==> src/rtl/atp_pkg.sv <==
//------------------------------------------------------------------------------
// atp_pkg
//   Shared definitions for the card reader front end: reader state encoding,
//   serial frame constants, parameter defaults and a parity helper.
//   Revision: 1.0
//------------------------------------------------------------------------------
`default_nettype none
`timescale 1ns/1ps

package atp_pkg;

  typedef enum logic [2:0] {
    ST_IDLE       = 3'd0,
    ST_WAIT_START = 3'd1,
    ST_START      = 3'd2,
    ST_DATA       = 3'd3,
    ST_PARITY     = 3'd4,
    ST_STOP       = 3'd5,
    ST_DELIVER    = 3'd6,
    ST_DONE       = 3'd7
  } reader_state_t;

  localparam int   DATA_BITS     = 8;
  localparam logic START_LEVEL   = 1'b0;
  localparam logic STOP_LEVEL    = 1'b1;
  localparam logic RX_IDLE_LEVEL = 1'b1;

  localparam int CLKS_PER_BIT_DEFAULT    = 16;
  localparam int DEBOUNCE_CYCLES_DEFAULT = 8;
  localparam int TIMEOUT_CYCLES_DEFAULT  = 1024;

  // True when data plus parity bit carry an even number of ones.
  function automatic logic parity_ok(input logic [DATA_BITS-1:0] data,
                                     input logic                 par);
    return ~(^{data, par});
  endfunction

endpackage

`default_nettype wire

==> src/rtl/sync_debounce.sv <==
//------------------------------------------------------------------------------
// sync_debounce
//   Two-flop synchronizer followed by a stability counter. The output only
//   follows the synchronized input after it has differed from the current
//   output for STABLE_CYCLES consecutive cycles.
//   Ports:
//     clk    in   system clock
//     reset  in   asynchronous active-low reset
//     din    in   raw asynchronous input
//     dout   out  synchronized, debounced level
//   Revision: 1.0
//------------------------------------------------------------------------------
`default_nettype none
`timescale 1ns/1ps

module sync_debounce #(
  parameter int   STABLE_CYCLES = 8,
  parameter logic RESET_VALUE   = 1'b0
) (
  input  logic clk,
  input  logic reset,
  input  logic din,
  output logic dout
);

  localparam int            CW   = (STABLE_CYCLES > 1) ? $clog2(STABLE_CYCLES) : 1;
  localparam logic [CW-1:0] LAST = CW'(STABLE_CYCLES - 1);

  logic          meta;
  logic          synced;
  logic [CW-1:0] cnt;

  always_ff @(posedge clk or negedge reset) begin
    if (!reset) begin
      meta   <= RESET_VALUE;
      synced <= RESET_VALUE;
      cnt    <= '0;
      dout   <= RESET_VALUE;
    end else begin
      meta   <= din;
      synced <= meta;
      // Any return to the accepted level restarts the stability window.
      if (synced == dout) begin
        cnt <= '0;
      end else if (cnt == LAST) begin
        dout <= synced;
        cnt  <= '0;
      end else begin
        cnt <= cnt + 1'b1;
      end
    end
  end

endmodule

`default_nettype wire

==> src/rtl/card_reader_frontend.sv <==
//------------------------------------------------------------------------------
// card_reader_frontend
//   Detects card insertion, receives one 8E1 serial ID byte from the card and
//   hands it to the payment controller. Exactly one result pulse
//   (card_inserted, card_error or card_timeout) per insertion.
//   Ports:
//     clk            in   system clock, rising edge
//     reset          in   asynchronous active-low reset
//     card_detect    in   raw card-present switch
//     card_rx        in   raw serial line from card (idles high)
//     ctrl_busy      in   controller not ready for a card
//     card_inserted  out  1-cycle pulse, card_data valid
//     card_data      out  last successfully received card ID
//     card_error     out  1-cycle pulse, parity/framing/removal error
//     card_timeout   out  1-cycle pulse, no start bit in time
//     reader_busy    out  high whenever not IDLE
//   Revision: 1.0
//------------------------------------------------------------------------------
`default_nettype none
`timescale 1ns/1ps

module card_reader_frontend
  import atp_pkg::*;
#(
  parameter int CLKS_PER_BIT    = CLKS_PER_BIT_DEFAULT,
  parameter int DEBOUNCE_CYCLES = DEBOUNCE_CYCLES_DEFAULT,
  parameter int TIMEOUT_CYCLES  = TIMEOUT_CYCLES_DEFAULT
) (
  input  logic                 clk,
  input  logic                 reset,
  input  logic                 card_detect,
  input  logic                 card_rx,
  input  logic                 ctrl_busy,
  output logic                 card_inserted,
  output logic [DATA_BITS-1:0] card_data,
  output logic                 card_error,
  output logic                 card_timeout,
  output logic                 reader_busy
);

  localparam int            BW        = $clog2(CLKS_PER_BIT);
  localparam logic [BW-1:0] BIT_LAST  = BW'(CLKS_PER_BIT - 1);
  localparam logic [BW-1:0] HALF_LAST = BW'(CLKS_PER_BIT / 2 - 1);
  localparam int            TW        = $clog2(TIMEOUT_CYCLES + 1);
  localparam logic [TW-1:0] TMO_LAST  = TW'(TIMEOUT_CYCLES - 1);
  localparam int            NW        = $clog2(DATA_BITS);
  localparam logic [NW-1:0] IDX_LAST  = NW'(DATA_BITS - 1);

  reader_state_t        state, state_n;
  logic [BW-1:0]        baud_cnt, baud_n;
  logic [NW-1:0]        bit_cnt, bit_n;
  logic [TW-1:0]        tmo_cnt, tmo_n;
  logic [DATA_BITS-1:0] shift_reg, shift_n;
  logic [DATA_BITS-1:0] data_n;
  logic                 perr, perr_n;
  logic                 ins_n, err_n, to_n;

  logic det, det_q, det_rise, det_fall;
  logic rx_meta, rx_s;

  sync_debounce #(
    .STABLE_CYCLES (DEBOUNCE_CYCLES),
    .RESET_VALUE   (1'b0)
  ) u_detect (
    .clk   (clk),
    .reset (reset),
    .din   (card_detect),
    .dout  (det)
  );

  // Serial line needs metastability protection only; bit sampling at
  // mid-bit already rejects short glitches.
  always_ff @(posedge clk or negedge reset) begin
    if (!reset) begin
      rx_meta <= RX_IDLE_LEVEL;
      rx_s    <= RX_IDLE_LEVEL;
      det_q   <= 1'b0;
    end else begin
      rx_meta <= card_rx;
      rx_s    <= rx_meta;
      det_q   <= det;
    end
  end

  assign det_rise = det & ~det_q;
  assign det_fall = ~det & det_q;

  always_ff @(posedge clk or negedge reset) begin
    if (!reset) begin
      state         <= ST_IDLE;
      baud_cnt      <= '0;
      bit_cnt       <= '0;
      tmo_cnt       <= '0;
      shift_reg     <= '0;
      perr          <= 1'b0;
      card_data     <= '0;
      card_inserted <= 1'b0;
      card_error    <= 1'b0;
      card_timeout  <= 1'b0;
    end else begin
      state         <= state_n;
      baud_cnt      <= baud_n;
      bit_cnt       <= bit_n;
      tmo_cnt       <= tmo_n;
      shift_reg     <= shift_n;
      perr          <= perr_n;
      card_data     <= data_n;
      card_inserted <= ins_n;
      card_error    <= err_n;
      card_timeout  <= to_n;
    end
  end

  always_comb begin
    state_n = state;
    baud_n  = baud_cnt;
    bit_n   = bit_cnt;
    tmo_n   = tmo_cnt;
    shift_n = shift_reg;
    perr_n  = perr;
    data_n  = card_data;
    ins_n   = 1'b0;
    err_n   = 1'b0;
    to_n    = 1'b0;

    case (state)
      ST_IDLE: begin
        if (det_rise) begin
          state_n = ST_WAIT_START;
          tmo_n   = '0;
        end
      end
      ST_WAIT_START: begin
        if (rx_s == START_LEVEL) begin
          state_n = ST_START;
          baud_n  = '0;
        end else if (tmo_cnt == TMO_LAST) begin
          to_n    = 1'b1;
          state_n = ST_DONE;
        end else begin
          tmo_n = tmo_cnt + 1'b1;
        end
      end
      ST_START: begin
        // Confirm the start bit at its centre; a high level here was noise,
        // and the timeout budget keeps running from where it stopped.
        if (baud_cnt == HALF_LAST) begin
          baud_n = '0;
          if (rx_s == START_LEVEL) begin
            state_n = ST_DATA;
            bit_n   = '0;
          end else begin
            state_n = ST_WAIT_START;
          end
        end else begin
          baud_n = baud_cnt + 1'b1;
        end
      end
      ST_DATA: begin
        if (baud_cnt == BIT_LAST) begin
          baud_n  = '0;
          shift_n = {rx_s, shift_reg[DATA_BITS-1:1]};
          bit_n   = bit_cnt + 1'b1;
          if (bit_cnt == IDX_LAST) state_n = ST_PARITY;
        end else begin
          baud_n = baud_cnt + 1'b1;
        end
      end
      ST_PARITY: begin
        if (baud_cnt == BIT_LAST) begin
          baud_n  = '0;
          perr_n  = ~parity_ok(shift_reg, rx_s);
          state_n = ST_STOP;
        end else begin
          baud_n = baud_cnt + 1'b1;
        end
      end
      ST_STOP: begin
        if (baud_cnt == BIT_LAST) begin
          baud_n = '0;
          if (perr || (rx_s != STOP_LEVEL)) begin
            err_n   = 1'b1;
            state_n = ST_DONE;
          end else begin
            state_n = ST_DELIVER;
          end
        end else begin
          baud_n = baud_cnt + 1'b1;
        end
      end
      ST_DELIVER: begin
        if (!ctrl_busy) begin
          data_n  = shift_reg;
          ins_n   = 1'b1;
          state_n = ST_DONE;
        end
      end
      ST_DONE: begin
        if (det_fall) state_n = ST_IDLE;
      end
      default: state_n = ST_IDLE;
    endcase

    // Card pulled before delivery wins over whatever the state wanted,
    // so only the removal error is reported for this insertion.
    if (det_fall && (state inside {ST_WAIT_START, ST_START, ST_DATA,
                                   ST_PARITY, ST_STOP, ST_DELIVER})) begin
      state_n = ST_IDLE;
      data_n  = card_data;
      ins_n   = 1'b0;
      to_n    = 1'b0;
      err_n   = 1'b1;
    end
  end

  assign reader_busy = (state != ST_IDLE);

endmodule

`default_nettype wire

==> config.mk <==
export PLATFORM = asap7
export DESIGN_NAME = card_reader_frontend
export DESIGN_NICKNAME = d
export VERILOG_FILES = /design/src/rtl/atp_pkg.sv /design/src/rtl/sync_debounce.sv /design/src/rtl/card_reader_frontend.sv
export SDC_FILE = /design/constraint.sdc
export NUM_CORES = 1
export LEC_CHECK = 0
export BUFFER_PORTS_ARGS = -buffer_cell BUFx2_ASAP7_75t_R
export CORE_ASPECT_RATIO = 1.75
export CORE_MARGIN = 0.75
export CORE_UTILIZATION = 65
export CORNER = BC
export CTS_BUF_LIST = BUFx16f_ASAP7_75t_R
export CTS_CLUSTER_DIAMETER = 25
export DETAILED_ROUTE_END_ITERATION = 16
export GPL_TIMING_DRIVEN = 0
export PLACE_DENSITY = 0.88
export SYNTH_ARGS = -nofsm -noshare
export SYNTH_HDL_FRONTEND = slang
export SYNTH_SLANG_ARGS = --single-unit
==> constraint.sdc <==
# times in ps, capacitances in fF
create_clock -name clk -period 320 [get_ports clk]
set_input_delay 16 -clock clk [delete_from_list [all_inputs] [get_ports clk]]
set_output_delay 16 -clock clk [all_outputs]
set_load 10 [all_outputs]
==> summary.txt, run 1 <==
Status: finished, final reports clean
Post-CTS sizing: 0
Critical Path Sink Type: flip-flop
Clock period minus worst slack: 229 ps
Starting Density: 66.5%
Share of cells above drive strength 1: 28.8%
ANT nets after route: 0
Root Buffer: BUFx16f
M4 wire len: 48 um
Post-Syn Area: 40.2 um^2
Final setup violation count: 0
Full die area: 88.6 um^2
Worst skew pair latency: 32 ps
Synthesized instance count: 270
Clk slew on worst S/H paths: 9 ps
Die width: 7.44 um
Final Cell Area: 47.8 um^2
CP max FO: 10
Chip Height: 11.9 um
Row count: 38
M2 WL: 200 um
HP Class: in -> reg
Commonest non-fill, non-tap cells in the layout: 50 x DFFASRHQNx1, 50 x TIEHIx1, 35 x INVx1, 30 x BUFx2, 24 x OA21x2
WL per Instance: 1.55 um
Highest Clock Rate: 4360 MHz
Area after DPL: 45.7 um^2
Synth unique cells: 35
Hold Fails Final Rpt: 0
Warnings from Yosys: 1
Switching part of the total: 40.0%
Power Density: 22700 nW/um^2
DP Wirelength: 497 um
Switching Power: 433 uW
Critical Path AT: 249 ps
IO buf count: 16
Final period utilization: 71.6%
Total negative slack: 0 ps
Final Core Density: 79.1%
Most used cell, CP: BUFx6f
Seq/Total Area, Yosys: 47.2%
Drt pass-1 iters: 4
DRC violations left: 0
Power share of the combinational group: 49.0%
Max clock buf depth: 2
Max reg flops: 11
Worst Skew: 2.56 ps
Pint: 649 uW
H-Tree Depth: 2
Clk network pwr share: 21.3%
Crit path launch type: flip-flop
Vias in the first global route: 2527
Num ports: 17
WS Path Type: reg -> reg
CTS tree: built
Core ar.: 60.4 um^2
Wire length on M3: 393 um
Final WL: 656 um
Critical Path RT: 340 ps
Sink Count: 50
GPL Wtd Cong: 0.537
Area growth syn-to-layout: 18.9%
Worst VDD drop: 0.0144 V
Routed via count: 2689
First-pass GRT wire length: 1.13 mm
Drt via density: 6.36
Worst-path cell chain: BUFx6f, OR5x1, OR3x2, OAI21x1, BUFx6f, AO221x1, AND2x4
Synthesized flop and latch total: 50
Crit path max-delay cell type: DFFASRHQNx1
Leak: 0.0237 uW
Unrepaired setup endpoints after global routing: false
Worst Tran Pin Value: 160 ps
Initial DRC count: 74
GR Util All Layers: 9.96%
Largest net degree at the start of global routing: 51
Inserted Clock Buffers: 5
Worst path max stage delay: 42 ps
Fill count: 281
Slew Viols, Final: 0
Nets: 351
Ant diodes: 0
Max_slew headroom: 49.9%
Grt ovf: 0
Power share of the sequential group: 29.7%
Avg Inst Size Synth: 0.149 um^2
Max Cap Violations: 0
stage by stage:
step / std cells / setup WS [ps] / hold WS [ps] / total power [uW]
2_1_floorplan: 319 / 103 / -9.79 / 778
3_3_place_gp: 411 / 94.8 / 17.0 / 843
3_5_place_dp: 411 / 93.0 / 17.1 / 850
4_1_cts: 423 / 92.2 / 6.22 / 1080
5_1_grt: 423 / 85.6 / 5.98 / 1120
6_report: 423 / 90.8 / 6.93 / 1080
power by group through the flow:
| stage | Sequential (uW) | Clock [uW] | Combinational (uW) |
|---|---|---|---|
| global placement | 323 | 0 | 520 |
| floorplan | 318 | 0 | 460 |
| detailed placement | 325 | 0 | 525 |
| finish | 321 | 231 | 531 |
| global route | 325 | 242 | 550 |
| CTS | 321 | 233 | 528 |
metal layers:
layer	vias up	share of wire, %	GRT usage (%)
M2	1493	30	18.8
M4	12	7.3	1.99
M6	0	0	0
M3	150	60	24.3
M7	-	0	0
M1	1034	-	-
M5	0	2.0	3.04
synthesized netlist by cell type:
| library cell | instances | area, um^2 |
|---|---|---|
| AOI21x1 | 10 | 1.17 |
| XOR2x2 | 3 | 0.481 |
| OR3x1 | 9 | 0.787 |
| NAND3x1 | 1 | 0.160 |
| AOI22x1 | 2 | 0.292 |
| NAND2x1 | 16 | 1.40 |
| AND3x1 | 15 | 1.31 |
| OAI21x1 | 13 | 1.52 |
| OA211x2 | 3 | 0.350 |
| OR4x1 | 4 | 0.408 |
| BUFx6f | 3 | 0.437 |
| DFFASRHQNx1 | 50 | 19.0 |
| OA31x2 | 1 | 0.219 |
| BUFx2 | 10 | 0.729 |
| XNOR2x2 | 9 | 1.44 |
| AO221x1 | 1 | 0.146 |
| TIEHIx1 | 1 | 0.0437 |
| NOR2x1 | 7 | 0.612 |
| AOI211x1 | 1 | 0.175 |
| OA21x2 | 24 | 2.45 |
| AO32x1 | 9 | 1.05 |
| AO21x1 | 13 | 1.14 |
| OR2x4 | 3 | 0.350 |
| AO22x1 | 3 | 0.394 |
| OR3x4 | 1 | 0.131 |
| AND5x1 | 1 | 0.117 |
| INVx1 | 34 | 1.49 |
| OR2x2 | 6 | 0.525 |
| AO211x2 | 1 | 0.233 |
| AND2x4 | 1 | 0.146 |
| OR3x2 | 3 | 0.306 |
| AND4x2 | 1 | 0.117 |
| AND2x2 | 4 | 0.350 |
| OR5x1 | 3 | 0.350 |
| AND4x1 | 4 | 0.408 |
critical path, delay by kind of cell (launching register included):
| kind | cells | cell delay [ps] |
|---|---|---|
| and+or+nand+nor | 3 | 91 |
| AOI/OAI and AO/OA | 2 | 43 |
| DFF | 1 | 42 |
| buffers and inverters | 2 | 37 |
repair_timing:
action | 4_1_cts | 5_1_grt
endpoints found under the setup margin | 0 | 0
hold endpoints to repair | 2 | 0
hold buffers | 4 | 0
setup buffers | 0 | 0
final cells by class:
cell class | count | area [um^2] | area share, %
Inverter | 34 | 1.49 | 3.11
Tap cell | 76 | 2.22 | 4.64
Buffer | 13 | 1.17 | 2.44
Multi-Input combinational cell | 172 | 18.5 | 38.8
Timing Repair Buffer | 20 | 1.46 | 3.05
Clock buffer | 5 | 1.60 | 3.36
Clock inverter | 3 | 0.160 | 0.336
Sequential cell | 50 | 19.0 | 39.7
Tie cell | 50 | 2.19 | 4.58
final timing paths:
check	slack [ps]	cells after the start	endpoint	from
hold / removal	7	3	rx_meta	card_rx
max in group asynchronous	241	1	rx_meta	reset
hold reg to reg	32	1	u_detect.synced	u_detect.meta
setup / recovery	91	7	tmo_cnt[2]	tmo_cnt[0]
setup reg to reg	91	7	tmo_cnt[2]	tmo_cnt[0]
min in group asynchronous	16	1	tmo_cnt[8]	reset
cells by family after synthesis:
| family | share of synthesized area [%] |
|---|---|
| AO/OA/AOI/OAI | 22.7 |
| XOR/XNOR | 4.79 |
| buffers and inverters | 6.60 |
| flip-flops | 47.2 |
| other | 0.109 |
| AND/OR/NAND/NOR | 18.6 |
No activity file was read; power rests on OpenSTA's default activity.
==> run 2, diff against run 1 <==
--- a/config.mk
+++ b/config.mk
@@ -8,13 +8,13 @@
 export BUFFER_PORTS_ARGS = -buffer_cell BUFx2_ASAP7_75t_R
 export CORE_ASPECT_RATIO = 1.75
 export CORE_MARGIN = 0.75
-export CORE_UTILIZATION = 65
+export CORE_UTILIZATION = 55
 export CORNER = BC
 export CTS_BUF_LIST = BUFx16f_ASAP7_75t_R
 export CTS_CLUSTER_DIAMETER = 25
 export DETAILED_ROUTE_END_ITERATION = 16
 export GPL_TIMING_DRIVEN = 0
-export PLACE_DENSITY = 0.88
+export PLACE_DENSITY = 0.8
 export SYNTH_ARGS = -nofsm -noshare
 export SYNTH_HDL_FRONTEND = slang
 export SYNTH_SLANG_ARGS = --single-unit
==> constraint.sdc (replaced) <==
# times in ps, capacitances in fF
create_clock -name clk -period 210 [get_ports clk]
set_input_delay 10.5 -clock clk [delete_from_list [all_inputs] [get_ports clk]]
set_output_delay 10.5 -clock clk [all_outputs]
set_load 10 [all_outputs]
==> summary.txt, run 2 (same netlist as run 1, synthesis figures left out) <==
Status: finished, final reports clean
Critical Path AT: 230 ps
Nets: 360
Hold Fails Final Rpt: 0
Power Density: 34600 nW/um^2
Die width: 7.96 um
Unrepaired setup endpoints after global routing: true
Chip Height: 12.8 um
Area growth syn-to-layout: 21.8%
Drt pass-1 iters: 3
Drt via density: 6.09
FF-to-FF End: tmo_cnt[2]
Worst-path cell chain: BUFx6f, OR5x1, OR3x2, OAI21x1, BUFx6f, AO221x1, AND2x4
Crit path max-delay cell type: DFFASRHQNx1
Hold Path Depth: 3
Crit path launch type: flip-flop
Max reg flops: 11
HP Class: in -> reg
First-pass GRT wire length: 1.14 mm
GPL Wtd Cong: 0.523
Setup WS pre-CTS: -13.3 ps
Worst Tran Pin Value: 159 ps
Slew Viols, Final: 0
Ant diodes: 0
DP Wirelength: 493 um
Root Buffer: BUFx16f
Critical Path RT: 230 ps
Min-delay src: card_rx
H-Tree Depth: 2
Num ports: 17
Routed via count: 2668
Final period utilization: 99.8%
Row count: 41
Sink Count: 50
Number of buffers and inverters on the critical path: 2
Max clock buf depth: 2
Core ar.: 71.1 um^2
Full die area: 102 um^2
Final WL: 663 um
Worst path max stage delay: 43 ps
WS Path Type: reg -> reg
Max Cap Violations: 0
Grt ovf: 0
Critical Path Sink Type: flip-flop
DRC violations left: 0
Max_slew headroom: 50.5%
Hold path endpoint: rx_meta
Worst Skew: 2.75 ps
GR Util All Layers: 8.81%
Most used cell, CP: BUFx6f
CP top delay family: simple AND/OR/NAND/NOR gates
Largest net degree at the start of global routing: 51
Inserted Clock Buffers: 5
Starting Density: 56.5%
Highest Clock Rate: 4770 MHz
Worst reg2reg path depth: 7
Reg-to-reg startpoint: tmo_cnt[0]
Initial DRC count: 65
Commonest non-fill, non-tap cells in the layout: 50 x DFFASRHQNx1, 50 x TIEHIx1, 34 x INVx1, 29 x BUFx2, 24 x OA21x2
CTS tree: built
Total negative slack: 0 ps
CP max FO: 10
Levels on crit path: 7
Vias in the first global route: 2602
Clock period minus worst slack: 210 ps
Leak: 0.0248 uW
Final setup violation count: 0
Worst VDD drop: 0.0102 V
Worst skew pair latency: 33 ps
IO buf count: 16
ANT nets after route: 0
Clk slew on worst S/H paths: 10 ps
Final setup margin: 0.352 ps
WL per Instance: 1.51 um
R2r setup slk: 0.4 ps
Fill count: 384
Share of cells above drive strength 1: 31.5%
## run 2: metal layers
metal  global-route usage, %  part of all wire (%)  wire [um]
M5                      2.83                   2.3         15
M2                      17.2                    32        214
M3                      20.9                    59        393
M7                         0                     0          0
M4                      1.38                   6.0         40
M6                         0                     0          0
## run 2: what timing repair did
action                                  4_1_cts  5_1_grt
hold buffers                                  5        0
endpoints found under the setup margin       23       21
hold endpoints to repair                      2        0
cloned                                        0        0
pin swaps                                     2        0
gates resized for setup                       2        1
setup buffers                                 5        4
## run 2: worst max path at each step
| stage | slack [ps] | from | endpoint |
|---|---|---|---|
| floorplan | -3 | tmo_cnt[0] | tmo_cnt[2] |
| global placement | -13 | tmo_cnt[0] | tmo_cnt[2] |
| detailed placement | -13 | tmo_cnt[0] | tmo_cnt[2] |
| CTS | -1 | tmo_cnt[0] | tmo_cnt[2] |
| global route | -4 | tmo_cnt[0] | tmo_cnt[1] |
| finish | 0.4 | tmo_cnt[0] | tmo_cnt[2] |
## run 2: power breakdown
part	switching, uW	total, uW	internal (uW)
Clock	138	362	223
Combinational	471	854	383
Sequential	66.8	479	412
## run 2: per-stage QoR
step / hold WS, ps / std cells / instance area, um^2 / utilization, % / total power [uW]
final: 0.773 / 438 / 48.9 / 68.8 / 1690
after global routing: 0.146 / 438 / 48.9 / 68.8 / 1750
after CTS: 0.327 / 435 / 48.7 / 68.4 / 1690
after detailed placement: 11.6 / 417 / 46.0 / 64.7 / 1300
after global placement: 11.5 / 417 / 46.0 / 64.7 / 1290
after floorplan: -15.3 / 319 / 42.5 / - / 1190
## run 2: layout make-up
type / count / area, um^2 / area share [%]
sequential: 50 / 19.0 / 38.7
multi-input combinational: 172 / 18.7 / 38.2
tap: 82 / 2.39 / 4.89
timing repair buffer: 30 / 2.32 / 4.74
tie: 50 / 2.19 / 4.47
clock buffer: 5 / 1.60 / 3.28
inverter: 34 / 1.50 / 3.07
buffer: 12 / 1.11 / 2.26
clock inverter: 3 / 0.204 / 0.417
## run 2: worst min-delay path, cell delays in order
cell and delay, ps:
BUFx2 10, BUFx2 12, BUFx2 12
==> run 3, diff against run 2 <==
--- a/config.mk
+++ b/config.mk
@@ -5,6 +5,7 @@
 export SDC_FILE = /design/constraint.sdc
 export NUM_CORES = 1
 export LEC_CHECK = 0
+export ABC_AREA = 1
 export BUFFER_PORTS_ARGS = -buffer_cell BUFx2_ASAP7_75t_R
 export CORE_ASPECT_RATIO = 1.75
 export CORE_MARGIN = 0.75
==> summary.txt, run 3 <==
Status: finished, violations left
Share of cells above drive strength 1: 20.9%
Core ar.: 78.4 um^2
Commonest non-fill, non-tap cell in the layout: INVx1
HP Class: in -> async
ANT nets after route: 0
Initial DRC count: 35
Starting Density: 56.2%
Max_slew headroom: 37.5%
GR Util All Layers: 8.60%
Num ports: 17
Worst Skew: 3.63 ps
Inserted Clock Buffers: 5
Chip Height: 13.3 um
Tot Pwr: 1790 uW
Final setup violation count: 0
Failing checks: negative hold slack
Post-synth ARST share: 100%
Synthesized instance count: 325
Synth unique cells: 30
Post-synth top area share: 43.0%
Max reg flops: 11
Power Density: 34100 nW/um^2
Drt pass-1 iters: 2
Max clock buf depth: 2
R2r setup slk: 7 ps
Root Buffer: BUFx16f
DP Wirelength: 524 um
Nets: 411
Row count: 43
Slew Viols, Final: 0
Top-count cell post-synth: INVx1
Drt via density: 5.58
Post-Syn Area: 44.0 um^2
Vias in the first global route: 2872
Crit path max-delay cell type: DFFASRHQNx1
CP top delay family: simple AND/OR/NAND/NOR gates
Commonest cells post-synth: 53 x INVx1, 50 x DFFASRHQNx1, 47 x NAND2x1
Area contributors post-synth: DFFASRHQNx1 43%, NAND2x1 9.3%, OAI21x1 7.9%
Avg Inst Size Synth: 0.135 um^2
H-Tree Depth: 2
CTS tree: built
Largest net degree at the start of global routing: 51
Final Core Density: 66.8%
DRC violations left: 0
Worst Tran Pin Value: 200 ps
Worst-path cell chain: NOR2x1, NAND2x1, NOR3x2, NAND2x2, AOI21x1, NOR2x2, INVx5, OAI21x1
Layout Cells excl Fill: 493
Unrepaired setup endpoints after global routing: false
CP max FO: 7
Critical Path AT: 219 ps
Fill count: 416
Cell count after placement: 476
Hold_ws: -2.65 ps
Synth Flop Type: DFFASRHQNx1
Final WL: 703 um
WS Path Type: reg -> reg
Sink Count: 50
Clock period minus worst slack: 203 ps
Setup WS pre-CTS: -3.44 ps
Leading area contributor after synthesis: DFFASRHQNx1
Ant diodes: 0
Critical Path RT: 226 ps
Area growth syn-to-layout: 18.9%
Final setup margin: 7.22 ps
Routed via count: 2753
Seq/Total Area, Yosys: 43.0%
Full die area: 110 um^2
Crit path launch type: flip-flop
Worst skew pair latency: 33 ps
Hold Fails Final Rpt: 2
Warnings from Yosys: 1
Number of buffers and inverters on the critical path: 1
Worst path max stage delay: 49 ps
Clk slew on worst S/H paths: 10 ps
Synthesized flop and latch total: 50
Highest Clock Rate: 4930 MHz
First-pass GRT wire length: 1.22 mm
GPL Wtd Cong: 0.559
Commonest non-fill, non-tap cells in the layout: 54 x INVx1, 50 x DFFASRHQNx1, 50 x TIEHIx1, 47 x NAND2x1, 39 x NOR2x1
Final period utilization: 96.6%
Max Cap Violations: 0
Worst VDD drop: 0.0107 V
Critical Path Sink Type: flip-flop
Die width: 8.26 um
Grt ovf: 0
IO buf count: 16
Leak: 0.0255 uW
WL per Instance: 1.43 um
## run 3: cell count changes after synthesis, sizes merged, moves of 9 or more
cell,delta
OR3,-13
AO21,+11
AO32,-9
INV,+28
OA21,-19
OR2,-9
NOR2,+36
OAI21,+17
NAND2,+35
## run 3: where the power goes
| part | leakage [uW] | internal (uW) | switching, uW |
|---|---|---|---|
| registers | 0.00534 | 395 | 70.3 |
| clock network | 0.00171 | 221 | 133 |
| logic | 0.0185 | 325 | 641 |
## run 3: area by class of cell
cell class                 count  area [um^2]  area share, %
tap                           86         2.51           4.79
sequential                    50         19.0           36.2
tie                           50         2.19           4.18
buffer                         9        0.933           1.78
multi-input combinational    203         21.2           40.5
clock inverter                 3        0.160          0.306
clock buffer                   5         1.60           3.06
inverter                      62         2.92           5.57
timing repair buffer          25         1.90           3.62
## run 3: per-layer routing
layer / wire [um] / up-vias / share of wire [%] / track usage [%]
M6: 0 / 0 / 0 / 0
M2: 217 / 1530 / 31 / 15.6
M1: - / 1112 / - / -
M5: 17 / 0 / 2.4 / 2.46
M3: 432 / 91 / 61 / 21.2
M7: 0 / - / 0 / 0
M4: 36 / 20 / 5.1 / 1.71
## run 3: worst paths after layout
path	startpoint	endpoint	cells after the start
max	tmo_cnt[5]	tmo_cnt[10]	8
min	reset	tmo_cnt[4]	1
max reg2reg	tmo_cnt[5]	tmo_cnt[10]	8
min reg2reg	u_detect.meta	u_detect.synced	1
max in group asynchronous	reset	rx_s	1
min in group clk	card_rx	rx_meta	3
## run 3: repair_timing
action	CTS	global route
setup buffers	4	1
gates resized for setup	0	0
hold buffers	4	0
setup endpoints to repair	9	2
pin swaps	1	1
endpoints found under the hold margin	2	0
## run 3: metrics by stage
step / hold slack, ps / setup TNS [ps] / area, um^2
after floorplan: -15.3 / 0 / 46.2
after global placement: 11.6 / -4.68 / 49.8
after detailed placement: 11.6 / -8.10 / 49.8
after CTS: 0.0271 / 0 / 52.3
after global routing: 0.0898 / 0 / 52.3
final: -2.65 / 0 / 52.3
## run 3: cells by family (layout without fill, tap and decap cells)
logic type	after synthesis	after routing	synth area share (%)
buffers and inverters	71	104	8.74
xor gates and xnor gates	9	9	3.28
and+or+nand+nor	126	126	28.6
AOI/OAI and AO/OA	68	68	16.3
DFF	50	50	43.0
other	1	50	0.0993
